==> src/rtl/button_pkg.sv <==
// Shared types and default constants for the pushbutton debouncer.
//   btn_state_e         : debounce FSM states
//   CLK_HZ              : board clock frequency
//   DEBOUNCE_CYCLES_DEF : 10 ms stability window at CLK_HZ
//   LONG_CYCLES_DEF     : 1 s long-press threshold at CLK_HZ
//   PRESS_CNT_W         : width of the exported press counter (LED4..LED0)
package button_pkg;

  typedef enum logic [1:0] {
    IDLE         = 2'd0,
    PRESS_PEND   = 2'd1,
    PRESSED      = 2'd2,
    RELEASE_PEND = 2'd3
  } btn_state_e;

  localparam int unsigned CLK_HZ              = 12_000_000;
  localparam int unsigned DEBOUNCE_CYCLES_DEF = CLK_HZ / 100;
  localparam int unsigned LONG_CYCLES_DEF     = CLK_HZ;
  localparam int unsigned PRESS_CNT_W         = 5;

endpackage

==> src/rtl/sync_ff.sv <==
// N-stage synchronizer for asynchronous board inputs.
//   clk, rst_n : clock, asynchronous active-low reset
//   d          : asynchronous input
//   q          : synchronized output (last stage)
// Stages reset to RESET_VAL so an idle pin looks idle from the first cycle.
module sync_ff #(
  parameter int unsigned SYNC_STAGES = 2,
  parameter logic        RESET_VAL   = 1'b0
) (
  input  logic clk,
  input  logic rst_n,
  input  logic d,
  output logic q
);

  logic [SYNC_STAGES-1:0] stages;

  // Shift chain; stage 0 captures the raw pin.
  always_ff @(posedge clk or negedge rst_n) begin
    if (!rst_n) begin
      stages <= {SYNC_STAGES{RESET_VAL}};
    end else begin
      stages <= {stages[SYNC_STAGES-2:0], d};
    end
  end

  assign q = stages[SYNC_STAGES-1];

endmodule

==> src/rtl/button_debounce.sv <==
// Pushbutton debouncer: synchronizes the raw pin, requires DEBOUNCE_CYCLES
// stable cycles to accept a level change, and emits registered events.
//   clk, rst_n    : 12 MHz board clock, asynchronous active-low reset
//   btn           : raw button pin, asynchronous to clk
//   btn_level     : debounced level, 1 = pressed
//   press_pulse   : one-cycle strobe on accepted press
//   release_pulse : one-cycle strobe on accepted release
//   long_pulse    : one-cycle strobe LONG_CYCLES after press, once per press
//   press_count   : accepted presses modulo 32, cleared by long_pulse
module button_debounce
  import button_pkg::*;
#(
  parameter int unsigned DEBOUNCE_CYCLES = DEBOUNCE_CYCLES_DEF,
  parameter int unsigned LONG_CYCLES     = LONG_CYCLES_DEF,
  parameter int unsigned SYNC_STAGES     = 2,
  parameter bit          BTN_ACTIVE_LOW  = 1'b1
) (
  input  logic                   clk,
  input  logic                   rst_n,
  input  logic                   btn,
  output logic                   btn_level,
  output logic                   press_pulse,
  output logic                   release_pulse,
  output logic                   long_pulse,
  output logic [PRESS_CNT_W-1:0] press_count
);

  localparam int unsigned DEB_W  = (DEBOUNCE_CYCLES > 1) ? $clog2(DEBOUNCE_CYCLES) : 1;
  localparam int unsigned LONG_W = $clog2(LONG_CYCLES + 1);
  localparam logic [DEB_W-1:0]  DEB_LAST  = DEB_W'(DEBOUNCE_CYCLES - 1);
  localparam logic [LONG_W-1:0] LONG_LAST = LONG_W'(LONG_CYCLES - 1);
  localparam logic [LONG_W-1:0] LONG_SAT  = LONG_W'(LONG_CYCLES);

  logic btn_sync;
  logic synced;

  btn_state_e             state, state_d;
  logic [DEB_W-1:0]       deb_cnt, deb_cnt_d;
  logic [LONG_W-1:0]      long_cnt, long_cnt_d;
  logic                   level_d, press_d, release_d, long_d;
  logic [PRESS_CNT_W-1:0] count_d;

  sync_ff #(
    .SYNC_STAGES (SYNC_STAGES),
    .RESET_VAL   (BTN_ACTIVE_LOW)
  ) u_sync (
    .clk   (clk),
    .rst_n (rst_n),
    .d     (btn),
    .q     (btn_sync)
  );

  // Normalize to 1 = pressed after the last synchronizer stage.
  assign synced = BTN_ACTIVE_LOW ? ~btn_sync : btn_sync;

  // State, counters and registered outputs.
  always_ff @(posedge clk or negedge rst_n) begin
    if (!rst_n) begin
      state         <= IDLE;
      deb_cnt       <= '0;
      long_cnt      <= '0;
      btn_level     <= 1'b0;
      press_pulse   <= 1'b0;
      release_pulse <= 1'b0;
      long_pulse    <= 1'b0;
      press_count   <= '0;
    end else begin
      state         <= state_d;
      deb_cnt       <= deb_cnt_d;
      long_cnt      <= long_cnt_d;
      btn_level     <= level_d;
      press_pulse   <= press_d;
      release_pulse <= release_d;
      long_pulse    <= long_d;
      press_count   <= count_d;
    end
  end

  // Next-state, counter updates and next output values.
  always_comb begin
    state_d    = state;
    deb_cnt_d  = deb_cnt;
    long_cnt_d = long_cnt;
    press_d    = 1'b0;
    release_d  = 1'b0;
    long_d     = 1'b0;
    count_d    = press_count;

    unique case (state)
      IDLE: begin
        if (synced) begin
          state_d   = PRESS_PEND;
          deb_cnt_d = '0;
        end
      end
      PRESS_PEND: begin
        if (!synced) begin
          state_d = IDLE;
        end else if (deb_cnt == DEB_LAST) begin
          state_d    = PRESSED;
          press_d    = 1'b1;
          long_cnt_d = '0;
        end else begin
          deb_cnt_d = deb_cnt + DEB_W'(1);
        end
      end
      PRESSED: begin
        if (!synced) begin
          state_d   = RELEASE_PEND;
          deb_cnt_d = '0;
        end
      end
      RELEASE_PEND: begin
        if (synced) begin
          state_d = PRESSED;
        end else if (deb_cnt == DEB_LAST) begin
          state_d   = IDLE;
          release_d = 1'b1;
        end else begin
          deb_cnt_d = deb_cnt + DEB_W'(1);
        end
      end
      default: state_d = IDLE;
    endcase

    // Long-press timer runs while the debounced level is pressed and
    // saturates after firing so it cannot repeat within one press.
    if ((state == PRESSED || state == RELEASE_PEND) && long_cnt != LONG_SAT) begin
      long_cnt_d = long_cnt + LONG_W'(1);
      if (long_cnt == LONG_LAST) begin
        long_d = 1'b1;
      end
    end

    // Press and long strobes are mutually exclusive by construction.
    if (press_d) begin
      count_d = press_count + PRESS_CNT_W'(1);
    end else if (long_d) begin
      count_d = '0;
    end

    level_d = (state_d == PRESSED) || (state_d == RELEASE_PEND);
  end

endmodule

==> config.mk <==
export PLATFORM = asap7
export DESIGN_NAME = button_debounce
export DESIGN_NICKNAME = d
export VERILOG_FILES = /design/src/rtl/button_pkg.sv /design/src/rtl/sync_ff.sv /design/src/rtl/button_debounce.sv
export SDC_FILE = /design/constraint.sdc
export NUM_CORES = 1
export LEC_CHECK = 0
export BUFFER_PORTS_ARGS = -buffer_cell BUFx2_ASAP7_75t_R
export CAP_MARGIN = 15
export CORE_UTILIZATION = 46
export CORNER = WC
export CTS_BUF_LIST = BUFx16f_ASAP7_75t_R
export DETAILED_ROUTE_END_ITERATION = 6
export SYNTH_ARGS = -nofsm -noshare
export SYNTH_HDL_FRONTEND = slang
export SYNTH_HIERARCHICAL = 1
export SYNTH_MINIMUM_KEEP_SIZE = 0
export SYNTH_SLANG_ARGS = --single-unit
==> constraint.sdc <==
# times in ps, capacitances in fF
create_clock -name clk -period 638 [get_ports clk]
set_clock_uncertainty 15 [all_clocks]
set_input_delay 0 -clock clk [delete_from_list [all_inputs] [get_ports clk]]
set_output_delay 0 -clock clk [all_outputs]
set_load 3 [all_outputs]
==> metrics.cfg, run 1 <==
[sta]
fin_tns_setup_ps=0
layout_setup_ws_ps=85.17
maxSlewViolCount=0
holdWs_ps=0.03646
max_freq_mhz=1809
rsz0062_at_grt=no
slew-limit-headroom_pct=24.60
worst_slew_pin_slew_ps=241.3
min_period_over_period_pct=86.65
finalHoldViolCount=0
setup_viol=0
min_period_ps=552.8

[route]
drt-initial-drc-count=82
wl_per_cell_um=1.716
wirelength_um=803
drtAntennaViolNets=0
vias=3136
drc_errors=0
via_per_inst=6.701
first_pass_iters=3

[cells_and_area]
multiInputGateArea_um2=21.49
stdcell_count=468
fillers=531
final_area_um2=51.72
diodes=0
final_layout_size_suffix_gt1_share_pct=18.18
final_util_pct=53.84
regArea_um2=20.09
area_growth_pct=14.38
layout.nets=398

[power]
power.switching_mw=0.03578
total_power_mw=0.1267
power_frac_seq_pct=36.0
p_leak_nw=531.9
switching_share_pct=28.25
pwr-share-comb_pct=6.6
cellPowerDensity_nw_per_um2=2449
ir_drop_uv=1725
clkPwrFrac_pct=57.4
p_int_mw=0.09036

[critical_path]
arrival_ps=560
critPathCaptureType=flip-flop
critPathLaunch=deb_cnt[14]
critPathTopFamily=simple AND/OR/NAND/NOR gates
worstReg2RegStart=deb_cnt[14]
startpoint_type=flip-flop
worst-setup-path-type=reg2reg
rr_worst_depth=6
endpoint=press_count[2]
worstReg2RegEnd=press_count[2]
slowest_stage=DFFASRHQNx1
r2r_setup_slack_ps=85
path_cells=OR4x1, OR5x1, OR3x1, BUFx2, AO21x1, OAI21x1
cp.buffers_inverters=1
crit_fanout=15
crit_required_ps=645
crit_path_max_incr_delay_ps=118
cp.depth=6

[yosys]
ys_seq_area_share_pct=44.44
netlist_instances=331
synth_area_um2=45.21
ys_ff_latch=53
ys.warnings.count=33
synth_top_flop_cell=DFFASRHQNx1
postSynthAreaPerCell_um2=0.1366
synthArstFlopShare_pct=100.0
synth_cell_type_count=35

[placed_design]
dpl.cell_count=456
dp_hpwl_um=578.8
portBuffers=11
gp_congestion=0.5687
place_ws_ps=85.28
place_area_um2=49.60

[die]
dieArea_um2=141.9
die_h_um=11.91
die_x_um=11.91
core_area_um2=96.05
rows=36
ios=12
initial_core_util_pct=47.07

[cts]
clkSinkCount=53
cts_setup_buffers=0
cts_hold_buf=4
path_clk_slew_ps=19
clk_latency_ps=58
h-tree-depth=2
cts_tree=built
cts-resized-gates=0
cts_root_buf=BUFx16f
cts_buffers=5
cts_max_path_buffers=2

[outcome]
status=finished, final reports clean

[global_route]
grt_max_degree=36
grt_overflow=0
grt_use_total_pct=7.357
grt_pass1_vias=2911
grt_pass1_wl_um=1340

[hold_path]
hold_class=in2async

[run]
cap_violations=0

metal layers:
| metal | vias up | wire (µm) | GRT usage, % |
|---|---|---|---|
| M7 | - | 0 | 0 |
| M6 | 0 | 0 | 0 |
| M5 | 0 | 14 | 1.707 |
| M4 | 11 | 45 | 1.562 |
| M3 | 102 | 395 | 14.77 |
| M2 | 1797 | 348 | 17.88 |
| M1 | 1226 | - | - |
cell usage in the layout (no fill, tap or decap), drive strengths merged:
cell type,Yosys,layout
AO221,4,4
AND4,8,8
TIEHI,2,53
AOI21,5,5
OA21,8,8
AO22,1,1
OR2,7,7
AO31,1,1
AO32,2,2
OR4,16,16
OA31,1,1
NOR2,21,21
BUF,17,28
NOR3,2,2
XNOR2,3,3
XOR2,2,2
NAND2,21,21
AO21,23,23
AND2,8,8
AND3,19,19
OAI22,6,6
INV,49,52
OR5,10,10
DFFASRHQN,53,53
OAI21,12,12
OR3,19,19
OA211,6,6
NAND3,1,1
AND5,4,4
sequential cells by signal, summed over array words and instances (netlist names):
register and cells:
deb_cnt 17, long_cnt 24, state 1, press_pulse 1, u_sync/stages 2, press_count 5
long_pulse 1, btn_level 1, release_pulse 1
cell type report:
type / count / area share (%)
Sequential cell: 53 / 38.85
Tie cell: 53 / 4.483
Timing Repair Buffer: 23 / 3.242
Clock inverter: 3 / 0.4229
Tap cell: 72 / 4.060
Inverter: 49 / 4.285
Multi-Input combinational cell: 210 / 41.56
Clock buffer: 5 / 3.101
how the worst min path moves through the flow:
stage               start                to  depth (start not counted)
CTS                 rst_n        deb_cnt[0]                          2
detailed placement    btn  u_sync/stages[0]                          1
finish              rst_n        deb_cnt[1]                          2
global route          btn  u_sync/stages[0]                          4
floorplan           rst_n  u_sync/stages[0]                          0
global placement      btn  u_sync/stages[0]                          1
power by group through the flow:
| stage | clock [mW] | combinational (mW) | sequential [mW] |
|---|---|---|---|
| 2_1_floorplan | 0 | 0.00578 | 0.0463 |
| 3_3_place_gp | 0 | 0.00793 | 0.0464 |
| 3_5_place_dp | 0 | 0.00799 | 0.0465 |
| 4_1_cts | 0.0739 | 0.00832 | 0.0456 |
| 5_1_grt | 0.0757 | 0.00898 | 0.0456 |
| 6_report | 0.0728 | 0.00838 | 0.0455 |
cells in the mapped netlist, types with 2 or more instances:
master | n | area [µm²]
DFFASRHQNx1 | 53 | 20.09
INVx1 | 46 | 2.012
AO21x1 | 22 | 1.925
NAND2x1 | 21 | 1.837
NOR2x1 | 21 | 1.837
AND3x1 | 19 | 1.662
OR3x1 | 18 | 1.575
OR4x1 | 16 | 1.633
BUFx2 | 15 | 1.094
OAI21x1 | 12 | 1.400
OR5x1 | 10 | 1.166
AND2x2 | 8 | 0.6998
AND4x1 | 8 | 0.8165
OA21x2 | 8 | 0.8165
OR2x2 | 7 | 0.6124
OA211x2 | 6 | 0.6998
OAI22x1 | 6 | 0.8748
AOI21x1 | 5 | 0.5832
AND5x1 | 4 | 0.4666
AO221x1 | 4 | 0.5832
XNOR2x2 | 3 | 0.4811
AO32x1 | 2 | 0.2333
INVx3 | 2 | 0.1458
NOR3x1 | 2 | 0.3208
TIEHIx1 | 2 | 0.08748
XOR2x2 | 2 | 0.3208
kinds of logic (layout without fill, tap and decap cells):
| group | after synthesis | count (layout) | share of synthesized area, % |
|---|---|---|---|
| AND/OR/NAND/NOR | 136 | 136 | 28.51 |
| AO/OA/AOI/OAI | 69 | 69 | 17.25 |
| buffers and inverters | 66 | 80 | 7.836 |
| flip-flops | 53 | 53 | 44.44 |
| XOR/XNOR | 5 | 5 | 1.774 |
| other | 2 | 53 | 0.1935 |
No activity file was read; power rests on OpenSTA's default activity.
==> inputs of run 2 (changes only) <==
Settings changed: CELL_PAD_IN_SITES_DETAIL_PLACEMENT set to 0, CELL_PAD_IN_SITES_GLOBAL_PLACEMENT set to 1, PLACE_DENSITY_LB_ADDON set to 0.1.
==> run 2 against run 1 <==
Final area grew 0.48%. Highest routed layer unchanged. Critical endpoint is now long_cnt[18]. Largest power group unchanged. Wire length grew 0.87%. Core utilization grew 0.26 points. Die area is the same. Hold slack gained 9.4 ps. Critical path depth shrank 1. Flip-flop and latch count is the same. Maximum frequency grew 0.58%. Largest cell class unchanged. Count of clock-buffer cells in the layout is the same. Global-route usage shrank 0.25 points. Register-to-register slack gained 3 ps.
==> metrics.cfg, run 2 (synthesis results as in run 1) <==
[outcome]
status=finished, final reports clean  ; unchanged

[cells_and_area]
stdcell_count=472  ; was 468
largest_reg_flops=24  ; unchanged
fillers=545  ; was 531
final_layout_size_suffix_gt1_share_pct=18.50  ; was 18.18%
largest-register=long_cnt  ; unchanged
final_cell_mix=DFFASRHQNx1 (53), TIEHIx1 (53), INVx1 (48)  ; was DFFASRHQNx1 (53), TIEHIx1 (53), INVx1 (46)
layout.nets=402  ; was 398
final_area_um2=51.96  ; was 51.72 µm²
area_growth_pct=14.93  ; was 14.38%
final_util_pct=54.10  ; was 53.84%
diodes=0  ; unchanged
largestRegisters=long_cnt (24), deb_cnt (17), press_count (5)  ; unchanged

[sta]
maxSlewViolCount=0  ; unchanged
holdWs_ps=9.390  ; was 0.03646 ps
layout_setup_ws_ps=88.35  ; was 85.17 ps
max_freq_mhz=1819  ; was 1809 MHz
min_period_ps=549.7  ; was 552.8 ps
worst_slew_pin_slew_ps=193.9  ; was 241.3 ps
finalHoldViolCount=0  ; unchanged
setup_viol=0  ; unchanged
rsz0062_at_grt=no  ; unchanged
fin_tns_setup_ps=0  ; unchanged
min_period_over_period_pct=86.15  ; was 86.65%
slew-limit-headroom_pct=39.39  ; was 24.60%

[placed_design]
gp_congestion=0.5452  ; was 0.5687
dpl.cell_count=456  ; unchanged
place_area_um2=49.60  ; unchanged
place_ws_ps=90.94  ; was 85.28 ps
portBuffers=11  ; unchanged
dp_hpwl_um=577.8  ; was 578.8 µm

[power]
total_power_mw=0.1257  ; was 0.1267 mW
p_int_mw=0.09027  ; was 0.09036 mW
ir_drop_uv=1196  ; was 1725 µV
p_leak_nw=534.7  ; was 531.9 nW
power_frac_seq_pct=36.2  ; was 36.0%
clkPwrFrac_pct=56.9  ; was 57.4%
cellPowerDensity_nw_per_um2=2420  ; was 2449 nW/µm²
pwr-share-comb_pct=6.9  ; was 6.6%
power.switching_mw=0.03493  ; was 0.03578 mW
switching_share_pct=27.78  ; was 28.25%

[route]
drc_errors=0  ; unchanged
first_pass_iters=3  ; unchanged
wl_m2_um=349  ; was 348 µm
via_per_inst=6.754  ; was 6.701
drt-initial-drc-count=63  ; was 82
wl_per_cell_um=1.716  ; about the same
vias=3188  ; was 3,136
m3WireLength_um=404  ; was 395 µm
wirelength_um=810  ; was 803 µm
route.m4.wl_um=46  ; was 45 µm
drtAntennaViolNets=0  ; unchanged

[cts]
cts_max_path_buffers=2  ; unchanged
cts_setup_buffers=0  ; unchanged
cts_hold_buf=8  ; was 4
clk_latency_ps=57  ; was 58 ps
cts_buffers=5  ; unchanged
path_clk_slew_ps=17  ; was 19 ps
cts_tree=built  ; unchanged
cts_root_buf=BUFx16f  ; unchanged
clkSinkCount=53  ; unchanged
h-tree-depth=2  ; unchanged
cts-resized-gates=0  ; unchanged

[die]
dieArea_um2=141.9  ; unchanged
die_h_um=11.91  ; unchanged
ios=12  ; unchanged
die_x_um=11.91  ; unchanged
core_area_um2=96.05  ; unchanged
rows=36  ; unchanged
initial_core_util_pct=47.07  ; unchanged

[critical_path]
slowest_stage=OR5x1  ; was DFFASRHQNx1
critPathTopFamily=simple AND/OR/NAND/NOR gates  ; unchanged
critPathCaptureType=flip-flop  ; unchanged
critPathLaunch=long_cnt[1]  ; was deb_cnt[14]
arrival_ps=560  ; about the same
worst-setup-path-type=reg2reg  ; unchanged
startpoint_type=flip-flop  ; unchanged
crit_path_max_incr_delay_ps=115  ; was 118 ps
r2r_setup_slack_ps=88  ; was 85 ps
path_cells=OR5x1, OR5x1, OR5x1, XOR2x2, AND2x2  ; was OR4x1, OR5x1, OR3x1, BUFx2, AO21x1, OAI21x1
cp.buffers_inverters=0  ; was 1
crit_fanout=7  ; was 15
critPathMostFrequentCell=OR5x1
worstReg2RegStart=long_cnt[1]  ; was deb_cnt[14]
crit_required_ps=648  ; was 645 ps

[global_route]
grt_max_degree=30  ; was 36
grt_pass1_vias=2867  ; was 2,911
grt_overflow=0  ; unchanged
grt_use_total_pct=7.109  ; was 7.357%
grt_pass1_wl_um=1310  ; was 1340 µm

[hold_path]
hold_class=in2reg  ; was in2async
hold_start=btn

[run]
cap_violations=0  ; unchanged

==> run 2: power groups by stage <==
| stage | logic, mW | registers (mW) | clock network (mW) |
|---|---|---|---|
| 3_3_place_gp | 0.00792 | 0.0464 | 0 |
| 5_1_grt | 0.00927 | 0.0456 | 0.0745 |
| 3_5_place_dp | 0.00797 | 0.0464 | 0 |
| 4_1_cts | 0.00864 | 0.0456 | 0.0724 |
| 2_1_floorplan | 0.00578 | 0.0463 | 0 |
| 6_report | 0.00869 | 0.0456 | 0.0715 |
==> run 2: worst paths after layout <==
kind	endpoint	cells past startpoint
min in group asynchronous	u_sync/stages[0]	5
max in group asynchronous	press_count[4]	5
hold reg to reg	u_sync/stages[1]	1
hold / removal	u_sync/stages[0]	4
setup reg to reg	long_cnt[18]	5
setup / recovery	long_cnt[18]	5
==> run 2: area by class of cell <==
class | count | area [µm²] | share of cell area (%)
multi-input cells | 210 | 21.49 | 41.36
well taps | 72 | 2.100 | 4.040
clock inverters | 3 | 0.1750 | 0.3367
flip-flops and latches | 53 | 20.09 | 38.66
inverters | 49 | 2.216 | 4.265
tie cells | 53 | 2.318 | 4.461
repair buffers | 27 | 1.968 | 3.788
clock buffers | 5 | 1.604 | 3.086
==> run 2: metal layers <==
metal,vias to the layer above,track usage (%),share of wire (%)
M7,-,0,0
M6,0,0,0
M5,0,1.228,0.99
M4,12,1.706,5.7
M3,127,14.63,50
M2,1815,17.04,43
M1,1234,-,-
==> run 2: worst register-to-register path, stage by stage, from the launching register on <==
cell and delay, ps:
DFFASRHQNx1 111, OR5x1 111, OR5x1 116, OR5x1 84
XOR2x2 53, AND2x2 28
==> inputs of run 3 (changes only) <==
Settings changed: PLACE_DENSITY set to 0.84, PLACE_DENSITY_LB_ADDON 0.1 to unset.
==> run 3 against run 2 <==
Combinational power about the same. Register-to-register slack worse by 2 ps. First-iteration DRC count up 4.8%. Maximum frequency shrank 0.39%. Hold slack worse by 1.8 ps. Via count is 0.22% higher. Die area did not move. Final area is 0.22% lower. Total power grew 0.54%. Wire length fell by 2.5%.
==> metrics.cfg, run 3 (synthesis results as in run 1) <==
[sta]
setup_viol=0  ; unchanged
worst_slew_pin_slew_ps=179.8  ; was 193.9 ps
slew-limit-headroom_pct=43.81  ; was 39.39%
rsz0062_at_grt=no  ; unchanged
fin_tns_setup_ps=0  ; unchanged
maxSlewViolCount=0  ; unchanged
finalHoldViolCount=0  ; unchanged
min_period_over_period_pct=86.49  ; was 86.15%
min_period_ps=551.8  ; was 549.7 ps
max_freq_mhz=1812  ; was 1819 MHz

[critical_path]
rr_worst_depth=5  ; unchanged
arrival_ps=562  ; was 560 ps
crit_required_ps=648  ; about the same
worst-setup-path-type=reg2reg  ; unchanged
startpoint_type=flip-flop  ; unchanged
r2r_setup_slack_ps=86  ; was 88 ps
worstReg2RegStart=long_cnt[1]  ; unchanged
worstReg2RegEnd=long_cnt[18]  ; unchanged
critPathCaptureType=flip-flop  ; unchanged
crit_fanout=7  ; unchanged
critPathLaunch=long_cnt[1]  ; unchanged

[route]
drt-initial-drc-count=66  ; was 63
vias=3195  ; was 3,188
wirelength_um=790  ; was 810 µm
wl_per_cell_um=1.681  ; was 1.716 µm
first_pass_iters=6  ; was 3
drtAntennaViolNets=0  ; unchanged
via_per_inst=6.798  ; was 6.754
drc_errors=0  ; unchanged

[cts]
cts_buffers=5  ; unchanged
h-tree-depth=2  ; unchanged
clk_latency_ps=57  ; about the same
path_clk_slew_ps=18  ; was 17 ps
cts_setup_buffers=0  ; unchanged
clkSinkCount=53  ; unchanged
cts_root_buf=BUFx16f  ; unchanged
cts_tree=built  ; unchanged
cts_max_path_buffers=2  ; unchanged

[hold_path]
min_path_cells=4  ; unchanged
hold_class=in2reg  ; unchanged
hold_path_end=u_sync/stages[0]  ; unchanged
hold_start=btn  ; unchanged

[global_route]
grt_use_total_pct=7.209  ; was 7.109%
grt_overflow=0  ; unchanged
grt_max_degree=27  ; was 30
grt_pass1_wl_um=1333  ; was 1310 µm
grt_pass1_vias=2853  ; was 2,867

[cells_and_area]
largest-register=long_cnt  ; unchanged
layout.nets=400  ; was 402
final_layout_size_suffix_gt1_share_pct=18.59  ; was 18.50%
final_cell_mix=DFFASRHQNx1 (53), TIEHIx1 (53), INVx1 (46)  ; was DFFASRHQNx1 (53), TIEHIx1 (53), INVx1 (48)
diodes=0  ; unchanged
area_growth_pct=14.67  ; was 14.93%
largest_reg_flops=24  ; unchanged
fillers=542  ; was 545
largestRegisters=long_cnt (24), deb_cnt (17), press_count (5)  ; unchanged

[die]
dieArea_um2=141.9  ; unchanged
die_x_um=11.91  ; unchanged
core_area_um2=96.05  ; unchanged
initial_core_util_pct=47.07  ; unchanged
die_h_um=11.91  ; unchanged
rows=36  ; unchanged
ios=12  ; unchanged

[placed_design]
portBuffers=11  ; unchanged
gp_congestion=0.5648  ; was 0.5452
dp_hpwl_um=567.6  ; was 577.8 µm

[power]
cellPowerDensity_nw_per_um2=2438  ; was 2420 nW/µm²
p_leak_nw=532.3  ; was 534.7 nW
ir_drop_uv=1413  ; was 1196 µV
total_power_mw=0.1264  ; was 0.1257 mW

[run]
cap_violations=0  ; unchanged

[outcome]
status=finished, final reports clean  ; unchanged

## run 3: cell count changes in the layout (fill, tap and decap cells not counted), sizes merged
cell  delta
BUF      -2
## run 3: worst max-delay path, cell delays in order (launching register included)
cell	delay, ps
DFFASRHQNx1	111
OR5x1	113
OR5x1	115
OR5x1	83
XOR2x2	53
AND2x2	28
## run 3: where the power goes
part | switching (mW) | total (mW) | leakage [nW] | internal, mW
logic | 0.00593 | 0.00868 | 396 | 0.00236
registers | 0.000924 | 0.0455 | 97.7 | 0.0445
clock network | 0.0286 | 0.0722 | 38.2 | 0.0436
total | 0.0354 | 0.126 | 532 | 0.0904
## run 3: worst max-delay path by stage
stage	end	slack, ps
detailed placement	press_count[1]	91
global placement	press_count[1]	98
floorplan	long_cnt[18]	109
global route	press_count[1]	72
finish	long_cnt[18]	86
CTS	long_cnt[18]	90
## run 3: what timing repair did
| action | 4_1_cts | 5_1_grt |
|---|---|---|
| gates resized for setup | 0 | 0 |
| endpoints found under the hold margin | 29 | 0 |
| hold buffers | 8 | 0 |
## run 3: final cells by class
type | instances | area [µm²] | share of cell area [%]
Clock buffer | 5 | 1.604 | 3.093
Inverter | 49 | 2.216 | 4.274
Tap cell | 72 | 2.100 | 4.049
Tie cell | 53 | 2.318 | 4.471
Clock inverter | 3 | 0.2041 | 0.3937
Timing Repair Buffer | 25 | 1.823 | 3.515
Sequential cell | 53 | 20.09 | 38.75
Multi-Input combinational cell | 210 | 21.49 | 41.45
## run 3: stage by stage
| stage | setup slack [ps] | area [µm²] | util, % | hold WS [ps] | instances |
|---|---|---|---|---|---|
| floorplan | 109.4 | 47.44 | - | -57.84 | 382 |
| global placement | 98.32 | 49.46 | 51.49 | -7.955 | 454 |
| detailed placement | 90.72 | 49.46 | 51.49 | -7.910 | 454 |
| CTS | 89.86 | 51.85 | 53.98 | 6.295 | 470 |
| global route | 71.87 | 51.85 | 53.98 | 6.141 | 470 |
| finish | 86.20 | 51.85 | 53.98 | 7.587 | 470 |
## run 3: layer usage
layer  global-route usage [%]  wire, µm  up-vias  share of wire (%)
M1                          -         -     1230                  -
M2                      17.82       326     1789                 41
M3                      14.19       396      168                 50
M4                      1.851        58        8                7.3
M5                      1.378         9        0                1.1
M6                          0         0        0                  0
M7                          0         0        -                  0
